==> src/rtl/adc_spi_frame_capture.sv <==
// Capture engine for one dual-DOUT simultaneous-sampling SAR ADC: CONVST pulse, BUSY wait, parallel SPI read into a FIFO.
// Optional BUSY_TIMEOUT_EN adds a busy-wait timeout and a sticky timeout_err output.
`timescale 1ns/1ps

module adc_spi_frame_capture #(
   parameter int SCLK_HALF    = 2,
   parameter int SAMPLE_BITS  = 16,
   parameter int CH_PER_LINE  = 4,
   parameter int CONVST_CYC   = 4,
   parameter int RST_CYC      = 8,
   parameter int FIFO_DEPTH   = 8,
   parameter int BUSY_TIMEOUT = 4096
) (
   input  logic                     clk,
   input  logic                     reset,
   input  logic                     enable,
   input  logic                     trigger,
   output logic                     convst,
   output logic                     cs_n,
   output logic                     sclk,
   output logic                     adc_reset,
   input  logic                     busy,
   input  logic                     miso_0,
   input  logic                     miso_1,
   output logic [2*SAMPLE_BITS-1:0] out_data,
   output logic [1:0]               out_ch,
   output logic                     out_sop,
   output logic                     out_valid,
   input  logic                     out_ready,
   output logic                     overrun,
`ifdef BUSY_TIMEOUT_EN
   output logic                     timeout_err,
`endif
   input  logic                     clr_err
);

   localparam int FRAME_BITS = CH_PER_LINE * SAMPLE_BITS;
   localparam int BIT_W      = $clog2(FRAME_BITS);
   localparam int SB_W       = $clog2(SAMPLE_BITS);
   localparam int PTR_W      = $clog2(FIFO_DEPTH);
   localparam int ENTRY_W    = 2 * SAMPLE_BITS + 3;
   localparam int MAX_A      = (RST_CYC > CONVST_CYC) ? RST_CYC : CONVST_CYC;
   localparam int MAX_B      = (SCLK_HALF > BUSY_TIMEOUT) ? SCLK_HALF : BUSY_TIMEOUT;
   localparam int CNT_MAX    = (MAX_A > MAX_B) ? MAX_A : MAX_B;
   localparam int CNT_W      = $clog2(CNT_MAX + 1);

   typedef enum logic [2:0] {POR, IDLE, CONV, WAIT_HI, WAIT_LO, SHIFT} state_t;

   state_t                 state;
   state_t                 next_state;
   logic [CNT_W-1:0]       cnt;
   logic                   phase;
   logic [BIT_W-1:0]       bit_cnt;
   logic [SAMPLE_BITS-2:0] sr0;
   logic [SAMPLE_BITS-2:0] sr1;

   logic half_done;
   logic sample;
   logic last_bit;
   logic busy_timeout;

   assign half_done = (state == SHIFT) && (cnt == CNT_W'(SCLK_HALF - 1));
   assign sample    = half_done && !phase;
   assign last_bit  = half_done && phase && (bit_cnt == BIT_W'(FRAME_BITS - 1));

`ifdef BUSY_TIMEOUT_EN
   assign busy_timeout = (cnt == CNT_W'(BUSY_TIMEOUT - 1));
`else
   assign busy_timeout = 1'b0;
`endif

   always_ff @(posedge clk or posedge reset) begin
      if (reset) state <= POR;
      else       state <= next_state;
   end

   always_comb begin
      next_state = state;
      case (state)
         POR:     if (cnt == CNT_W'(RST_CYC - 1))    next_state = IDLE;
         IDLE:    if (trigger && enable)             next_state = CONV;
         CONV:    if (cnt == CNT_W'(CONVST_CYC - 1)) next_state = WAIT_HI;
         WAIT_HI: if (busy)                          next_state = WAIT_LO;
                  else if (busy_timeout)             next_state = IDLE;
         WAIT_LO: if (!busy)                         next_state = SHIFT;
                  else if (busy_timeout)             next_state = IDLE;
         SHIFT:   if (last_bit)                      next_state = IDLE;
         default:                                    next_state = POR;
      endcase
   end

   always_comb begin
      convst    = 1'b1;
      cs_n      = 1'b1;
      sclk      = 1'b1;
      adc_reset = 1'b0;
      case (state)
         POR:     adc_reset = 1'b1;
         CONV:    convst    = 1'b0;
         SHIFT: begin
            cs_n = 1'b0;
            sclk = phase;
         end
         default: ;
      endcase
   end

   // One counter times every state; it restarts on each state change so each wait gets its own budget.
   always_ff @(posedge clk or posedge reset) begin
      if (reset) begin
         cnt     <= '0;
         phase   <= 1'b0;
         bit_cnt <= '0;
         sr0     <= '0;
         sr1     <= '0;
      end else if (state != next_state) begin
         cnt     <= '0;
         phase   <= 1'b0;
         bit_cnt <= '0;
         sr0     <= '0;
         sr1     <= '0;
      end else if (half_done) begin
         cnt   <= '0;
         phase <= ~phase;
         if (phase) begin
            bit_cnt <= bit_cnt + 1'b1;
         end else begin
            sr0 <= {sr0[SAMPLE_BITS-3:0], miso_0};
            sr1 <= {sr1[SAMPLE_BITS-3:0], miso_1};
         end
      end else begin
         cnt <= cnt + 1'b1;
      end
   end

   logic               push;
   logic [1:0]         push_ch;
   logic [ENTRY_W-1:0] push_entry;

   // The last bit of each word is taken straight from the pins so the word is pushed on its final sample edge.
   assign push       = sample && (bit_cnt[SB_W-1:0] == {SB_W{1'b1}});
   assign push_ch    = 2'(bit_cnt >> SB_W);
   assign push_entry = {(push_ch == 2'd0), push_ch, sr0, miso_0, sr1, miso_1};

   logic [ENTRY_W-1:0] mem [FIFO_DEPTH];
   logic [PTR_W:0]     wr_ptr;
   logic [PTR_W:0]     rd_ptr;
   logic               full;
   logic               pop;
   logic               push_ok;
   logic               drop;
   logic [ENTRY_W-1:0] head;

   assign full    = (wr_ptr[PTR_W] != rd_ptr[PTR_W]) && (wr_ptr[PTR_W-1:0] == rd_ptr[PTR_W-1:0]);
   assign pop     = out_valid && out_ready;
   assign push_ok = push && (!full || pop);
   assign drop    = push && full && !pop;
   assign head    = mem[rd_ptr[PTR_W-1:0]];

   assign out_valid = (wr_ptr != rd_ptr);
   assign out_sop   = out_valid ? head[ENTRY_W-1] : 1'b0;
   assign out_ch    = out_valid ? head[ENTRY_W-2 -: 2] : 2'd0;
   assign out_data  = out_valid ? head[2*SAMPLE_BITS-1:0] : '0;

   always_ff @(posedge clk) begin
      if (push_ok) mem[wr_ptr[PTR_W-1:0]] <= push_entry;
   end

   always_ff @(posedge clk or posedge reset) begin
      if (reset) begin
         wr_ptr <= '0;
         rd_ptr <= '0;
      end else begin
         if (push_ok) wr_ptr <= wr_ptr + 1'b1;
         if (pop)     rd_ptr <= rd_ptr + 1'b1;
      end
   end

   // A new error in the same cycle as clr_err wins.
   logic trig_missed;
   assign trig_missed = trigger && (state != IDLE);

   always_ff @(posedge clk or posedge reset) begin
      if (reset)                     overrun <= 1'b0;
      else if (drop || trig_missed)  overrun <= 1'b1;
      else if (clr_err)              overrun <= 1'b0;
   end

`ifdef BUSY_TIMEOUT_EN
   logic timeout_hit;
   assign timeout_hit = busy_timeout && (((state == WAIT_HI) && !busy) || ((state == WAIT_LO) && busy));

   always_ff @(posedge clk or posedge reset) begin
      if (reset)            timeout_err <= 1'b0;
      else if (timeout_hit) timeout_err <= 1'b1;
      else if (clr_err)     timeout_err <= 1'b0;
   end
`endif

endmodule

==> config.mk <==
export PLATFORM = ihp-sg13g2
export DESIGN_NAME = adc_spi_frame_capture
export DESIGN_NICKNAME = d
export VERILOG_FILES = /design/src/rtl/adc_spi_frame_capture.sv
export SDC_FILE = /design/constraint.sdc
export NUM_CORES = 1
export LEC_CHECK = 0
export BUFFER_PORTS_ARGS = -buffer_cell sg13g2_buf_1
export CAP_MARGIN = 20
export CORE_MARGIN = 20
export CORE_UTILIZATION = 35
export CTS_CLUSTER_DIAMETER = 200
export DETAILED_ROUTE_END_ITERATION = 7
export PLACE_DENSITY = 0.61
export SETUP_SLACK_MARGIN = 0.5
export SYNTH_ARGS = -nofsm -noshare
export SYNTH_HDL_FRONTEND = slang
export SYNTH_SLANG_ARGS = --single-unit
==> constraint.sdc <==
create_clock -name clk -period 3.05 [get_ports clk]
set_input_delay 0.61 -clock clk [delete_from_list [all_inputs] [get_ports clk]]
set_output_delay 0.61 -clock clk [all_outputs]
set_load 0.1 [all_outputs]
==> out/summary.txt, run 1 <==
Crit path buffers/inverters = 4
NetSw = 1750 uW
prevailing post-synth register cell = dfrbpq_1
drt pass-1 iters = 4
CTS Buffer Depth = 3
Post-Syn Area = 28900 sq um
clk root buf = buf_16
Die H = 328 microns
per-cell routed wire length = 31.0 microns
Cell Area, Placed = 31600 sq um
Comb pwr share = 4.0%
GRT Overall Usage = 6.06%
initial drt markers = 333
final hold viol count = 0
Crit Reg-Reg Endpoint = mem[3][10]$_DFFE_PP_
clk_skew = 0.00548 ns
Sink Count = 342
Worst R2R Path Depth = 7
Switching Fraction = 16.3%
Slew @ Worst Pin = 0.534 ns
Clk pwr share = 38.0%
Worst path max stage delay = 0.29 ns
num ports = 50
Mapped Avg Cell Area = 24.6 sq um
synth cell count leaders = dfrbpq_1, mux2_1, nand2_1, buf_1, mux4_1
DRC Markers = 0
Routed Antenna Nets = 0
sequential area share after synthesis = 57.9%
DP HPWL = 36100 microns
Levels on crit path = 7
Sum Neg Setup Slack = 0 ns
via count = 9406
number of port buffers = 49
Final min period = 2.36 ns
CP max FO = 8
worst setup path end = out_data[31]
WS Path Type = register to primary output
post-CTS setup repair buffer count = 0
r2r setup slk = 0.87 ns
pre-CTS setup slack = 0.716 ns
ant diodes = 0
Yosys cell types = 32
first-pass GRT wire length = 75800 microns
num tapcells = 0
Slew HR = 78.7%
Synth top area share = 57.9%
WP data required = 2.44 ns
Pwr Density = 314 nW/um^2
hold path start = rd_ptr[3]$_DFFE_PP0P_
die width = 328 microns
vias in the first global route = 10400
H-tree depth = 3
unrepaired setup endpoints after global routing = false
CTS tree = built
post-synth top area cell = dfrbpq_1
area growth from synthesis to layout = 18.3%
clock-pin slew on the worst setup and hold paths = 0.02 ns
final period utilization = 77.3%
register bit count reported by yosys = 342
pin count of the biggest net entering global routing = 9
RePlAce Congestion = 0.470
fill cell count = 4682
Crit path max-delay family = buffers and inverters
effective utilization at floorplan = 35.6%
Flop pwr share = 57.9%
max-slew violations = 0
Die ar. = 107000 sq um
Std-Cell Rows = 75
crit path from = rd_ptr[1]$_DFFE_PP0P_
maximum vdd drop = 3.46 mV
most used standard cell by instance count after synthesis = dfrbpq_1
Critical Path End Type = primary output
Core Area = 81400 sq um
vias per cell = 5.90
Hold Path Class = register to register
Post-CTS Hold Buffers = 0
post-synthesis cell count = 1176
Synthesis Warnings = 1
design area = 34200 sq um
Synth area leaders = dfrbpq_1, mux2_1, mux4_1
post-route setup slack = 0.692 ns
slowest stage cell on the critical path = dfrbpq_1
CP cell instances = buf_2 -> buf_1 -> buf_1 -> mux4_1 -> nand2b_1 -> a21oi_1 -> buf_4
GRT Residual Overflow = 0
Routed WL = 49300 microns
layout cell share with drive strength beyond 1 = 7.72%
max-fanout violation count = 0
Max Cap Viol = 0
Worst EP arrival = 1.75 ns
initial antenna violation count = 0
Final Setup Violations = 0
f_max = 424 MHz
TritonCTS buffer count = 52
critical path startpoint category = register
status = complete, no violations
latest clock arrival within the worst-skew pair = 0.28 ns
Leakage = 3.16 uW
RR Startpoint = state[1]$_DFF_PP0_
Int Pwr = 8980 uW
Layout Nets = 1598
Worst path most repeated cell = buf_1
-- placed cells by master (no fill, tap or decap), drive strengths merged --
master / n
mux4: 70
tiehi: 280
and2: 4
a22oi: 1
mux2: 280
xor2: 14
and3: 1
nand2: 109
buf: 261
nor3: 10
nor2: 29
and4: 2
a221oi: 1
a21oi: 69
or3: 1
xnor2: 15
nand4: 16
inv: 8
nand3: 15
nand2b: 42
nor2b: 3
nor4: 11
or2: 1
nand3b: 2
dfrbpq: 342
o21ai: 6
-- layer usage --
layer	wire length, microns	global-route usage [%]
Metal2	26600	14.5
Metal4	205	0
Metal5	0	0
Metal3	22500	10.1
-- worst min path at each step --
| stage | endpoint | slack [ns] | cells after the start |
|---|---|---|---|
| floorplan | rd_ptr[3]$_DFFE_PP0P_ | 0.27 | 1 |
| global placement | rd_ptr[3]$_DFFE_PP0P_ | 0.28 | 1 |
| detailed placement | rd_ptr[3]$_DFFE_PP0P_ | 0.28 | 1 |
| CTS | rd_ptr[3]$_DFFE_PP0P_ | 0.29 | 1 |
| global route | wr_ptr[3]$_DFFE_PP0P_ | 0.30 | 1 |
| finish | rd_ptr[3]$_DFFE_PP0P_ | 0.29 | 1 |
-- cells by family after synthesis --
logic type | synth area share [%]
other | 0.0251
AND/OR/NAND/NOR | 7.23
XOR/XNOR | 1.45
multiplexers | 26.8
AO/OA/AOI/OAI | 2.44
flip-flops | 57.9
buffers and inverters | 4.18
-- metrics by stage --
stage | utilization, % | power [uW] | hold slack, ns | std cells
floorplan | - | 6610 | 0.268 | 1455
global placement | 38.9 | 6690 | 0.281 | 1535
detailed placement | 38.9 | 6700 | 0.283 | 1535
CTS | 42.1 | 10800 | 0.292 | 1593
global route | 42.1 | 11000 | 0.300 | 1593
finish | 42.1 | 10700 | 0.288 | 1593
-- what timing repair did --
| action | CTS | global route |
|---|---|---|
| gates resized for setup | 4 | 5 |
| endpoints found under the setup margin | 7 | 12 |
| hold endpoints to repair | 0 | 0 |
-- sequential cells by signal, summed over array words and instances, names as in the netlist --
signal,flops
mem,280
sr0,15
sr1,15
cnt,13
bit_cnt,6
rd_ptr,4
wr_ptr,4
state,3
overrun,1
phase,1
-- layout make-up --
class                      instances  area (sq um)  share of cell area, %
inverter                           7          38.1                  0.111
sequential                       342         16800                   48.9
clock buffer                      57          2590                   7.55
multi-input combinational        702         11000                   32.0
clock inverter                     1          7.26                 0.0212
timing repair buffer             204          1850                   5.42
tie                              280          2030                   5.94
-- power by group through the flow --
stage | sequential [uW] | combinational (uW) | clock, uW
after floorplan | 6240 | 367 | 0
after global placement | 6270 | 425 | 0
after detailed placement | 6270 | 427 | 0
after CTS | 6220 | 430 | 4130
after global routing | 6220 | 478 | 4280
final | 6220 | 433 | 4080
-- worst reg2reg max path, stage delays in order, from the launching register on --
cell      delay [ns]
dfrbpq_1        0.24
nand3b_1        0.26
or3_1           0.24
nor3_2          0.16
nand4_1         0.50
buf_2           0.30
buf_2           0.19
mux2_1          0.16
Note: power is estimated with default switching activity, not from simulation.
==> run 2, diff against run 1 <==
--- a/config.mk
+++ b/config.mk
@@ -11,7 +11,7 @@
 export CORE_UTILIZATION = 35
 export CTS_CLUSTER_DIAMETER = 200
 export DETAILED_ROUTE_END_ITERATION = 7
-export PLACE_DENSITY = 0.61
+export PLACE_DENSITY = 0.63
 export SETUP_SLACK_MARGIN = 0.5
 export SYNTH_ARGS = -nofsm -noshare
 export SYNTH_HDL_FRONTEND = slang
==> constraint.sdc (replaced) <==
create_clock -name clk -period 2.05 [get_ports clk]
set_input_delay 0.41 -clock clk [delete_from_list [all_inputs] [get_ports clk]]
set_output_delay 0.41 -clock clk [all_outputs]
set_load 0.1 [all_outputs]
==> run 2 against run 1 <==
Compared with the run above:
- sequential power up 49%
- largest cell class unchanged
- largest power group unchanged
- global-route usage grew 0.065 points
- utilization is 2.8 points higher
- total power grew 49%
- flip-flop and latch count unchanged
- setup slack worse by 0.36 ns
- count of clock-buffer cells in the layout is the same
==> out/summary.txt, run 2 (synthesis gave the netlist of run 1 again) <==
status = complete, no violations
maximum vdd drop = 4.84 mV
DP HPWL = 35600 microns
Slew HR = 82.9%
Levels on crit path = 7
Pwr Total = 16000 uW
Pwr Density = 439 nW/um^2
Worst path most repeated cell = buf_16
WS Path Type = register to primary output
r2r setup slk = 0.54 ns
Worst EP arrival = 1.30 ns
area growth from synthesis to layout = 26.3%
Hold Path Class = register to register
CTS Buffer Depth = 3
Final Util = 44.9%
DRC Markers = 0
drt pass-1 iters = 5
Hold Slack = 0.289 ns
Crit Reg-Reg Endpoint = mem[5][0]$_DFFE_PP_
CP max FO = 7
CP cell instances = buf_16 -> buf_16 -> buf_16 -> mux4_1 -> nand2b_1 -> a21oi_2 -> buf_8
RePlAce Congestion = 0.483
Core Area = 81400 sq um
Die ar. = 107000 sq um
num ports = 50
design area = 36600 sq um
per-cell routed wire length = 30.1 microns
max-slew violations = 0
layout cell share with drive strength beyond 1 = 17.3%
WP data required = 1.64 ns
most common cell after layout, fill and taps aside = dfrbpq_1
hold path start = wr_ptr[3]$_DFFE_PP0P_
RR Startpoint = rd_ptr[2]$_DFFE_PP0P_
Die H = 328 microns
number of port buffers = 49
Critical Path End Type = primary output
via count = 9583
Slew @ Worst Pin = 0.428 ns
clock-pin slew on the worst setup and hold paths = 0.02 ns
max FFs per register = 280
slowest stage cell on the critical path = dfrbpq_2
unrepaired setup endpoints after global routing = true
crit path from = rd_ptr[0]$_DFFE_PP0P_
first-pass GRT wire length = 77300 microns
Leakage = 3.08 uW
f_max = 583 MHz
Max Cap Viol = 0
Crit path max-delay family = buffers and inverters
initial antenna violation count = 0
Worst R2R Path Depth = 10
H-tree depth = 3
initial drt markers = 299
Layout Nets = 1663
final hold viol count = 0
Final Setup Violations = 0
latest clock arrival within the worst-skew pair = 0.28 ns
num tapcells = 0
Std-Cell Rows = 75
Sink Count = 342
vias in the first global route = 10800
max-fanout violation count = 0
Worst path max stage delay = 0.22 ns
Routed Antenna Nets = 0
fill cell count = 4536
clk_skew = 0.00695 ns
hold path depth = 1
Crit path buffers/inverters = 4
pin count of the biggest net entering global routing = 9
die width = 328 microns
CTS tree = built
vias per cell = 5.78
TritonCTS buffer count = 52
critical path startpoint category = register
Routed WL = 50000 microns
Cell Area, Placed = 32300 sq um
effective utilization at floorplan = 35.6%
worst setup path end = out_data[23]
Final min period = 1.71 ns
GRT Overall Usage = 6.12%
clk root buf = buf_16
Sum Neg Setup Slack = 0 ns
final period utilization = 83.6%
ant diodes = 0
GRT Residual Overflow = 0
most frequent cells in the layout = dfrbpq_1, mux2_1, tiehi
run 2: cell type report:
type	instances	area [sq um]	area share (%)
clock inverter	1	7.26	0.0199
timing repair buffer	269	3830	10.5
multi-input combinational	702	11300	30.8
tie	280	2030	5.56
sequential	342	16800	45.9
inverter	7	52.6	0.144
clock buffer	57	2590	7.07
run 2: layer usage:
metal	track usage [%]	wire length, microns	vias up
Metal2	14.3	26300	4278
Metal5	0	36	-
Metal4	0.0119	475	4
Metal1	-	-	5198
Metal3	10.5	23100	103
run 2: through the flow:
stage	instances	worst slack, ns
2_1_floorplan	1455	0.504
3_3_place_gp	1546	0.282
3_5_place_dp	1546	0.261
4_1_cts	1633	0.277
5_1_grt	1658	0.236
6_report	1658	0.336
run 2: timing repair:
action,4_1_cts,5_1_grt
endpoints found under the hold margin,0,0
pin swaps,24,19
gates resized for setup,139,70
setup buffers,29,25
hold buffers,0,0
setup endpoints to repair,306,308
cloned,0,0
run 2: power by group:
group          internal (uW)  switching (uW)
Clock                   4040            2020
Combinational            201             512
Sequential              9170            90.5
Total                  13400            2620
run 2: worst min path at each step:
| stage | end |
|---|---|
| 6_report | wr_ptr[3]$_DFFE_PP0P_ |
| 5_1_grt | wr_ptr[3]$_DFFE_PP0P_ |
| 4_1_cts | wr_ptr[3]$_DFFE_PP0P_ |
| 3_5_place_dp | wr_ptr[3]$_DFFE_PP0P_ |
| 3_3_place_gp | sr0[14]$_DFFE_PP0P_ |
| 2_1_floorplan | rd_ptr[3]$_DFFE_PP0P_ |
